File: src/rtl/uart_tx_arbiter.sv
// Round-robin, message-granular arbiter sharing one UART TX enqueue port
// among up to eight byte-stream requesters, with FIFO-lag hold-off and stall timeout.
module uart_tx_arbiter #(
  parameter int NUM_REQ        = 4,
  parameter int TIMEOUT_CYCLES = 65535
) (
  input  logic                 clk,
  input  logic                 reset_n,
  input  logic [NUM_REQ-1:0]   req_valid,
  input  logic [8*NUM_REQ-1:0] req_data,
  input  logic [NUM_REQ-1:0]   req_last,
  output logic [NUM_REQ-1:0]   req_ready,
  output logic                 start_uart_tx,
  output logic [7:0]           uart_tx_data,
  input  logic                 uart_tx_fifo_ready,
  output logic [2:0]           grant_id,
  output logic                 busy,
  output logic                 msg_done,
  output logic                 timeout_err
);

  typedef enum logic {IDLE, XFER} state_t;

  state_t      state, state_nxt;
  logic [2:0]  grant, rr_ptr, winner, next_ptr;
  logic [15:0] stall_cnt;
  logic [1:0]  holdoff;
  logic [7:0]  valid_pad, last_pad, ready_pad, sel_data;
  logic [3:0]  scan;
  logic        found, g_valid, g_last, can_take, hs, stall, tout, msg_end;

  logic        vld_p1;
  logic [7:0]  data_p1;
  logic        done_p1, tout_p1;

  assign valid_pad = 8'(req_valid);
  assign last_pad  = 8'(req_last);
  assign g_valid   = valid_pad[grant];
  assign g_last    = last_pad[grant];
  assign next_ptr  = (grant == 3'(NUM_REQ - 1)) ? 3'd0 : grant + 3'd1;

  // Lowest valid index at or above rr_ptr, wrapping modulo NUM_REQ.
  always_comb begin
    winner = '0;
    found  = 1'b0;
    scan   = '0;
    for (int i = 0; i < NUM_REQ; i++) begin
      scan = {1'b0, rr_ptr} + 4'(i);
      if (scan >= 4'(NUM_REQ)) scan = scan - 4'(NUM_REQ);
      if (!found && valid_pad[scan[2:0]]) begin
        found  = 1'b1;
        winner = scan[2:0];
      end
    end
  end

  always_comb begin
    sel_data = '0;
    for (int i = 0; i < NUM_REQ; i++)
      if (grant == 3'(i)) sel_data = req_data[8*i +: 8];
  end

  // Hold-off masks the cycles where uart_tx_fifo_ready does not yet reflect our enqueue.
  assign can_take = (state == XFER) && uart_tx_fifo_ready && (holdoff == 2'd0);
  assign hs       = can_take && g_valid;
  assign stall    = (state == XFER) && !g_valid;
  assign tout     = (TIMEOUT_CYCLES != 0) && stall &&
                    (({1'b0, stall_cnt} + 17'd1) >= 17'(TIMEOUT_CYCLES));
  assign msg_end  = (hs && g_last) || tout;

  always_ff @(posedge clk or negedge reset_n) begin
    if (!reset_n) state <= IDLE;
    else          state <= state_nxt;
  end

  always_comb begin
    state_nxt = state;
    case (state)
      IDLE:    if (found)   state_nxt = XFER;
      XFER:    if (msg_end) state_nxt = IDLE;
      default: state_nxt = IDLE;
    endcase
  end

  always_comb begin
    ready_pad        = '0;
    ready_pad[grant] = can_take;
    req_ready        = ready_pad[NUM_REQ-1:0];
    busy             = (state == XFER);
    grant_id         = grant;
  end

  always_ff @(posedge clk or negedge reset_n) begin
    if (!reset_n) begin
      grant     <= '0;
      rr_ptr    <= '0;
      stall_cnt <= '0;
      holdoff   <= '0;
    end else begin
      if (hs)                 holdoff <= 2'd2;
      else if (holdoff != '0) holdoff <= holdoff - 2'd1;
      if (state == IDLE) begin
        if (found) begin
          grant     <= winner;
          stall_cnt <= '0;
        end
      end else begin
        if (g_valid)                    stall_cnt <= '0;
        else if (stall_cnt != 16'hFFFF) stall_cnt <= stall_cnt + 16'd1;
        if (msg_end) rr_ptr <= next_ptr;
      end
    end
  end

  // Stage p1: enqueue strobe and message status one cycle after the handshake.
  always_ff @(posedge clk or negedge reset_n) begin
    if (!reset_n) begin
      vld_p1  <= 1'b0;
      data_p1 <= '0;
      done_p1 <= 1'b0;
      tout_p1 <= 1'b0;
    end else begin
      vld_p1  <= hs;
      if (hs) data_p1 <= sel_data;
      done_p1 <= hs && g_last;
      tout_p1 <= tout;
    end
  end

  assign start_uart_tx = vld_p1;
  assign uart_tx_data  = data_p1;
  assign msg_done      = done_p1;
  assign timeout_err   = tout_p1;

endmodule

File: config.mk
export PLATFORM = asap7
export DESIGN_NAME = uart_tx_arbiter
export DESIGN_NICKNAME = d
export VERILOG_FILES = /design/src/rtl/uart_tx_arbiter.sv
export SDC_FILE = /design/constraint.sdc
export NUM_CORES = 1
export LEC_CHECK = 0
export ABC_AREA = 1
export BUFFER_PORTS_ARGS = -buffer_cell BUFx4_ASAP7_75t_R
export CORE_MARGIN = 1
export CORE_UTILIZATION = 50
export CORNER = WC
export CTS_CLUSTER_SIZE = 30
export DETAILED_ROUTE_END_ITERATION = 16
export PLACE_DENSITY = 0.83
export SETUP_SLACK_MARGIN = 15.0
export SYNTH_ARGS = -nofsm -noshare
export SYNTH_HDL_FRONTEND = slang
export SYNTH_SLANG_ARGS = --single-unit
File: constraint.sdc
# times in ps, capacitances in fF
create_clock -name clk -period 500 [get_ports clk]
set_input_delay 100 -clock clk [delete_from_list [all_inputs] [get_ports clk]]
set_output_delay 100 -clock clk [all_outputs]
set_load 0.5 [all_outputs]
==> results of run 1 <==
registers in the layout (all words and copies together), names as in the netlist, 2 cells and up:
signal	count
grant_id	2
holdoff	2
rr_ptr	2
stall_cnt	16
uart_tx_data	8
critical path, stage by stage, from the launching register on:
cell         delay [ps]
DFFASRHQNx1         122
BUFx3                49
NOR2x1               25
AND5x1               61
BUFx4                37
power by group through the flow:
| stage | registers, mW | logic [mW] | clock network (mW) |
|---|---|---|---|
| finish | 0.0873 | 0.213 | 0.0394 |
| CTS | 0.0863 | 0.200 | 0.0395 |
| global placement | 0.0888 | 0.193 | 0 |
| floorplan | 0.0878 | 0.150 | 0 |
| global route | 0.0884 | 0.225 | 0.0415 |
| detailed placement | 0.0889 | 0.196 | 0 |
metrics by stage:
step / area [um2] / std cells
after floorplan: 39.3 / 317
after global placement: 47.4 / 445
after detailed placement: 47.4 / 445
after CTS: 48.4 / 455
after global routing: 49.5 / 465
final: 49.5 / 465
cell usage in the layout, fill, tap and decap left out, drive strengths merged, types with 5 or more instances in the layout:
| cell | instances |
|---|---|
| INV | 49 |
| OAI21 | 15 |
| NAND3 | 8 |
| TIEHI | 34 |
| NOR2 | 44 |
| AND2 | 15 |
| BUF | 94 |
| OR3 | 5 |
| OAI22 | 11 |
| AO221 | 9 |
| AO21 | 14 |
| AO22 | 9 |
| XOR2 | 7 |
| NAND2 | 29 |
| AOI21 | 8 |
| DFFASRHQN | 34 |
cells in the mapped netlist:
cell,instances,area share
OR4x1,1,0.0027
INVx2,4,0.0062
NOR3x1,2,0.0085
TIELOx1,1,0.0012
AND4x2,1,0.0031
XOR2x2,6,0.025
OR2x2,2,0.0046
AND2x2,12,0.028
BUFx3,2,0.0046
NAND3x2,1,0.0077
OAI21x1,15,0.046
TIEHIx1,1,0.0012
NAND2x1,21,0.049
NOR2x1,36,0.083
AND3x1,2,0.0046
NAND2x2,8,0.031
AND3x2,1,0.0027
INVx1,43,0.050
INVx3,1,0.0019
AO21x1,13,0.030
DFFASRHQNx1,34,0.34
AOI21x1,8,0.025
BUFx6f,3,0.012
AND2x4,3,0.012
AO221x1,9,0.035
AND5x1,2,0.0062
NAND3x1,7,0.030
XOR2x1,1,0.0046
OA21x2,3,0.0081
AO22x1,9,0.031
AO21x2,1,0.0027
NOR2x2,7,0.027
OR3x1,5,0.012
OAI22x1,11,0.042
XNOR2x2,3,0.013
BUFx2,5,0.0096
layout make-up:
type | instances | area (um2)
tie | 35 | 1.53
inverter | 48 | 2.22
sequential | 34 | 12.9
clock buffer | 7 | 0.642
fill | 374 | 22.9
timing repair buffer | 87 | 8.21
clock inverter | 1 | 0.102
tap | 62 | 1.81
multi-input combinational | 191 | 22.1
timing repair:
action	4_1_cts	5_1_grt
setup buffers	2	8
gates cloned	0	2
pin swaps	0	7
endpoints found under the setup margin	12	21
resized for setup	2	9
cells by family (layout without fill, tap and decap cells):
kind of cell	after synthesis	count (layout)
AO/OA/AOI/OAI	69	69
XOR/XNOR	10	10
buffers and inverters	58	143
flip-flops	34	34
other	2	35
AND/OR/NAND/NOR	111	112
worst paths after layout:
kind	endpoint	slack (ps)
setup / recovery	req_ready[3]	27
hold / removal	stall_cnt[9]	31
setup reg to reg	rr_ptr[1]	32
hold reg to reg	stall_cnt[15]	85
max in group asynchronous	stall_cnt[7]	424
min in group clk	stall_cnt[15]	85
per-layer routing:
layer,routed length [um],part of all wire,track usage,up-vias
M4,110,0.15,0.0599,25
M1,-,-,-,1125
M6,0,0,0,0
M2,253,0.35,0.163,1481
M3,358,0.49,0.159,160
M5,10,0.014,0.0113,2
M7,0,0,0,-
==> impl_metrics.py, run 1 <==
metrics = {
    "outcome": {
        "outcome": "complete, no violations",
    },
    "flow_run": {
        "drv_cap": 0,
    },
    "worst_setup_path": {
        "crit_path_end_kind": "primary output",
        "startpoint_type": "register",
        "startpoint": "grant_id[1]",
        "worstPathArrival_ps": 373,
        "r2r_cells": 10,
        "r2r_start": "stall_cnt[3]",
        "worstSetupPathType": "reg -> out",
        "cp_max_fo": 3,
        "worst-endpoint-required_ps": 400,
    },
    "timing": {
        "whs_ps": 31.4,
        "period_needed_ps": 473,
        "tns_ps": 0,
        "finClkSkew_ps": 8.78,
        "hold_viol": 0,
        "max_freq_mhz": 2110,
        "tightest_slew_ps": 165,
        "slew_viol_final": 0,
        "relSlewSlack": 0.486,
        "finalWorstSetupSlack_ps": 26.7,
        "min_period_over_period": 0.947,
        "grt_setup_unrepaired": "yes",
        "setup_violations": 0,
    },
    "route": {
        "routed_via_density": 6.01,
        "detail-route-antenna-nets": 0,
        "drtIter0Drc": 56,
        "wl_per_cell_um": 1.58,
        "drt-total-wl_um": 733,
        "dr.pass1.iters": 4,
        "num_vias": 2793,
        "drc": 0,
    },
    "global_route": {
        "grt_start_max_net_pins": 35,
        "gr-total-overflow": 0,
        "track_usage": 0.0804,
        "grt_pass1_vias": 2691,
        "grt_pass1_wl_um": 1190,
    },
    "clock_network": {
        "cts_tree": "built",
        "root_buffer": "BUFx2",
        "clkLatencyLatePin_ps": 79,
        "htree_levels": 2,
        "cts.sinks": 34,
        "cts_inserted_buffers": 5,
        "clkTransAtPathRegs_ps": 54,
        "hold_buffers": 0,
        "clockBufferDepth": 2,
    },
    "die": {
        "ios": 62,
        "core_um2": 72.3,
        "die_w_um": 10.7,
        "dieArea_um2": 114,
        "num_rows": 31,
        "die_h_um": 10.7,
        "start_util": 0.523,
    },
    "placement": {
        "dpl.hpwl_um": 587,
        "gp_congestion": 0.566,
        "dp_slack_ps": 16.4,
        "numPortBuffers": 60,
    },
    "logic_synthesis": {
        "synthSimpleGateAreaFrac": 0.310,
        "synth_area_um2": 37.8,
        "yosysUniqueCellTypes": 36,
        "synth_compound_area_frac": 0.220,
        "ys_seq_elements": 34,
        "synth_warnings": 1,
        "synth_comb_area_leader": "simple AND/OR/NAND/NOR gates",
        "synthAdderAreaFrac": 0,
        "synthXorXnorAreaFrac": 0.0428,
        "netlist_instances": 284,
        "ys_seq_area_frac": 0.341,
        "avgSynthCellArea_um2": 0.133,
    },
    "final_layout": {
        "syn_to_final_growth_pct": 30.8,
        "drive_gt1_frac": 0.382,
        "fin_util": 0.684,
        "antenna_cells": 0,
        "final_nets": 445,
    },
    "hold_path": {
        "min_path_type": "in -> async",
    },
    "power": {
        "pwr_density_cell_mw_per_mm2": 6880,
        "pwr-share-clk": 0.116,
        "power_frac_comb": 0.627,
        "p_sw_mw": 0.143,
        "power_mw": 0.340,
        "p_leak_nw": 522,
        "sw_frac_of_total": 0.419,
        "seqPwrFrac": 0.257,
        "internal-power_mw": 0.197,
        "peakVddDrop_mv": 2.19,
    },
}
Note: power is estimated with default switching activity, not from simulation.
==> inputs of run 2 (changes only) <==
Settings changed: GPL_TIMING_DRIVEN set to 0.
==> run 2 against run 1 <==
Compared with the run above: sequential share of layout area fell by 0.39 points; non-clock buffer count grew 9; routed wire length fell by 2.0%; fmax fell by 1.4%; sequential cell count unchanged; clock skew rose by 0.53 ps; cell count rose by 1.7%; first-iteration DRC count grew 18%; register-to-register slack lost 12 ps; hold slack worse by 5.9 ps; critical path depth up 6; critical path type is now reg -> reg.
==> impl_metrics.py, run 2 (synthesized netlist as in run 1, its figures left out) <==
metrics = {
    "route": {
        "wl_per_cell_um": 1.52,
        "detail-route-antenna-nets": 0,
        "drt-total-wl_um": 718,
        "num_vias": 2805,
        "wl_m3_um": 358,
        "wl_m2_um": 255,
        "routed_via_density": 5.93,
        "drc": 0,
        "drtIter0Drc": 66,
        "dr.pass1.iters": 4,
        "m4RoutedLength_um": 93,
    },
    "final_layout": {
        "antenna_cells": 0,
        "layout_commonest_cell": "BUFx4",
        "top_register": "stall_cnt",
        "final_nets": 453,
        "layout_common_cells": "BUFx4, INVx1, DFFASRHQNx1, TIEHIx1, NOR2x1",
        "drive_gt1_frac": 0.397,
        "syn_to_final_growth_pct": 32.8,
        "largest_reg_flops": 16,
    },
    "timing": {
        "max_freq_mhz": 2080,
        "min_period_over_period": 0.960,
        "whs_ps": 25.5,
        "tns_ps": 0,
        "tightest_slew_ps": 165,
        "period_needed_ps": 480,
        "finClkSkew_ps": 9.31,
        "setup_violations": 0,
        "grt_setup_unrepaired": "yes",
        "relSlewSlack": 0.485,
        "hold_viol": 0,
        "slew_viol_final": 0,
    },
    "worst_setup_path": {
        "worst-endpoint-required_ps": 546,
        "worstSetupPathType": "reg -> reg",
        "startpoint_type": "register",
        "critical_path.top_delay_family": "flip-flops",
        "cp_num_cells": 10,
        "crit_path_cell_trace": "BUFx3 -> XNOR2x2 -> NOR2x1 -> AO21x2 -> NOR2x1 -> NAND2x2 -> NOR2x2 -> NOR2x2 -> BUFx6f -> OAI22x1",
        "max_stage_delay_ps": 122,
        "worstPathArrival_ps": 526,
        "r2r_cells": 10,
        "path_buf_inv": 2,
        "crit_path_end_kind": "register",
        "cp_max_fo": 6,
        "critPathSlowestCell": "DFFASRHQNx1",
    },
    "outcome": {
        "outcome": "complete, no violations",
    },
    "clock_network": {
        "clockBufferDepth": 2,
        "cts.sinks": 34,
        "clkLatencyLatePin_ps": 82,
        "cts_inserted_buffers": 5,
        "root_buffer": "BUFx2",
        "cts_tree": "built",
        "htree_levels": 2,
        "hold_buffers": 0,
        "clkTransAtPathRegs_ps": 60,
    },
    "global_route": {
        "track_usage": 0.0785,
        "grt_start_max_net_pins": 35,
        "gr-total-overflow": 0,
        "grt_pass1_vias": 2642,
        "grt_pass1_wl_um": 1160,
    },
    "hold_path": {
        "min_path_type": "in -> async",
    },
    "power": {
        "p_leak_nw": 551,
        "pwr_density_cell_mw_per_mm2": 6610,
        "peakVddDrop_mv": 1.66,
    },
    "die": {
        "ios": 62,
        "dieArea_um2": 114,
        "start_util": 0.523,
        "die_w_um": 10.7,
        "core_um2": 72.3,
        "num_rows": 31,
        "die_h_um": 10.7,
    },
    "flow_run": {
        "drv_cap": 0,
    },
    "placement": {
        "numPortBuffers": 60,
        "dpl.hpwl_um": 561,
        "gp_congestion": 0.564,
    },
}
## run 2: worst paths after layout
path	start	to	slack, ps
worst max-delay path	rr_ptr[0]	stall_cnt[15]	20
worst min-delay path	reset_n	stall_cnt[8]	25
worst max register to register	rr_ptr[0]	stall_cnt[15]	20
worst min register to register	stall_cnt[15]	stall_cnt[15]	82
max in group asynchronous	reset_n	stall_cnt[3]	427
min in group clk	stall_cnt[15]	stall_cnt[15]	82
## run 2: power breakdown
part | internal (mW) | switching (mW) | total [mW] | leakage, nW
Combinational | 0.105 | 0.105 | 0.211 | 473
Clock | 0.0104 | 0.0242 | 0.0346 | 8.60
Sequential | 0.0729 | 0.0136 | 0.0865 | 69.5
## run 2: cell type report
| cell class | instances | area, um2 |
|---|---|---|
| fill | 393 | 22.1 |
| multi-input combinational | 190 | 21.9 |
| sequential | 34 | 12.9 |
| timing repair buffer | 86 | 8.27 |
| inverter | 48 | 2.22 |
| tap | 62 | 1.81 |
| tie | 35 | 1.53 |
| buffer | 10 | 0.977 |
| clock buffer | 5 | 0.365 |
| clock inverter | 3 | 0.248 |
## run 2: routing by layer
layer | track usage | part of all wire | up-vias
M7 | 0 | 0 | -
M6 | 0 | 0 | 0
M5 | 0.0173 | 0.014 | 0
M4 | 0.0527 | 0.13 | 20
M3 | 0.152 | 0.50 | 146
M2 | 0.163 | 0.36 | 1499
M1 | - | - | 1140
## run 2: metrics by stage
step	instances	area, um2	power (mW)	worst slack, ps	utilization
floorplan	317	39.3	0.238	29.9	-
global placement	439	47.2	0.282	5.26	0.653
detailed placement	439	47.2	0.284	0.448	0.653
CTS	453	48.4	0.322	15.1	0.669
global route	473	50.2	0.346	7.46	0.694
finish	473	50.2	0.332	20.0	0.694
## run 2: what timing repair did
item	in CTS	in global routing
resized for setup	1	9
setup buffers	6	18
setup endpoints to repair	14	23
pin swaps	1	12
cloned	0	2
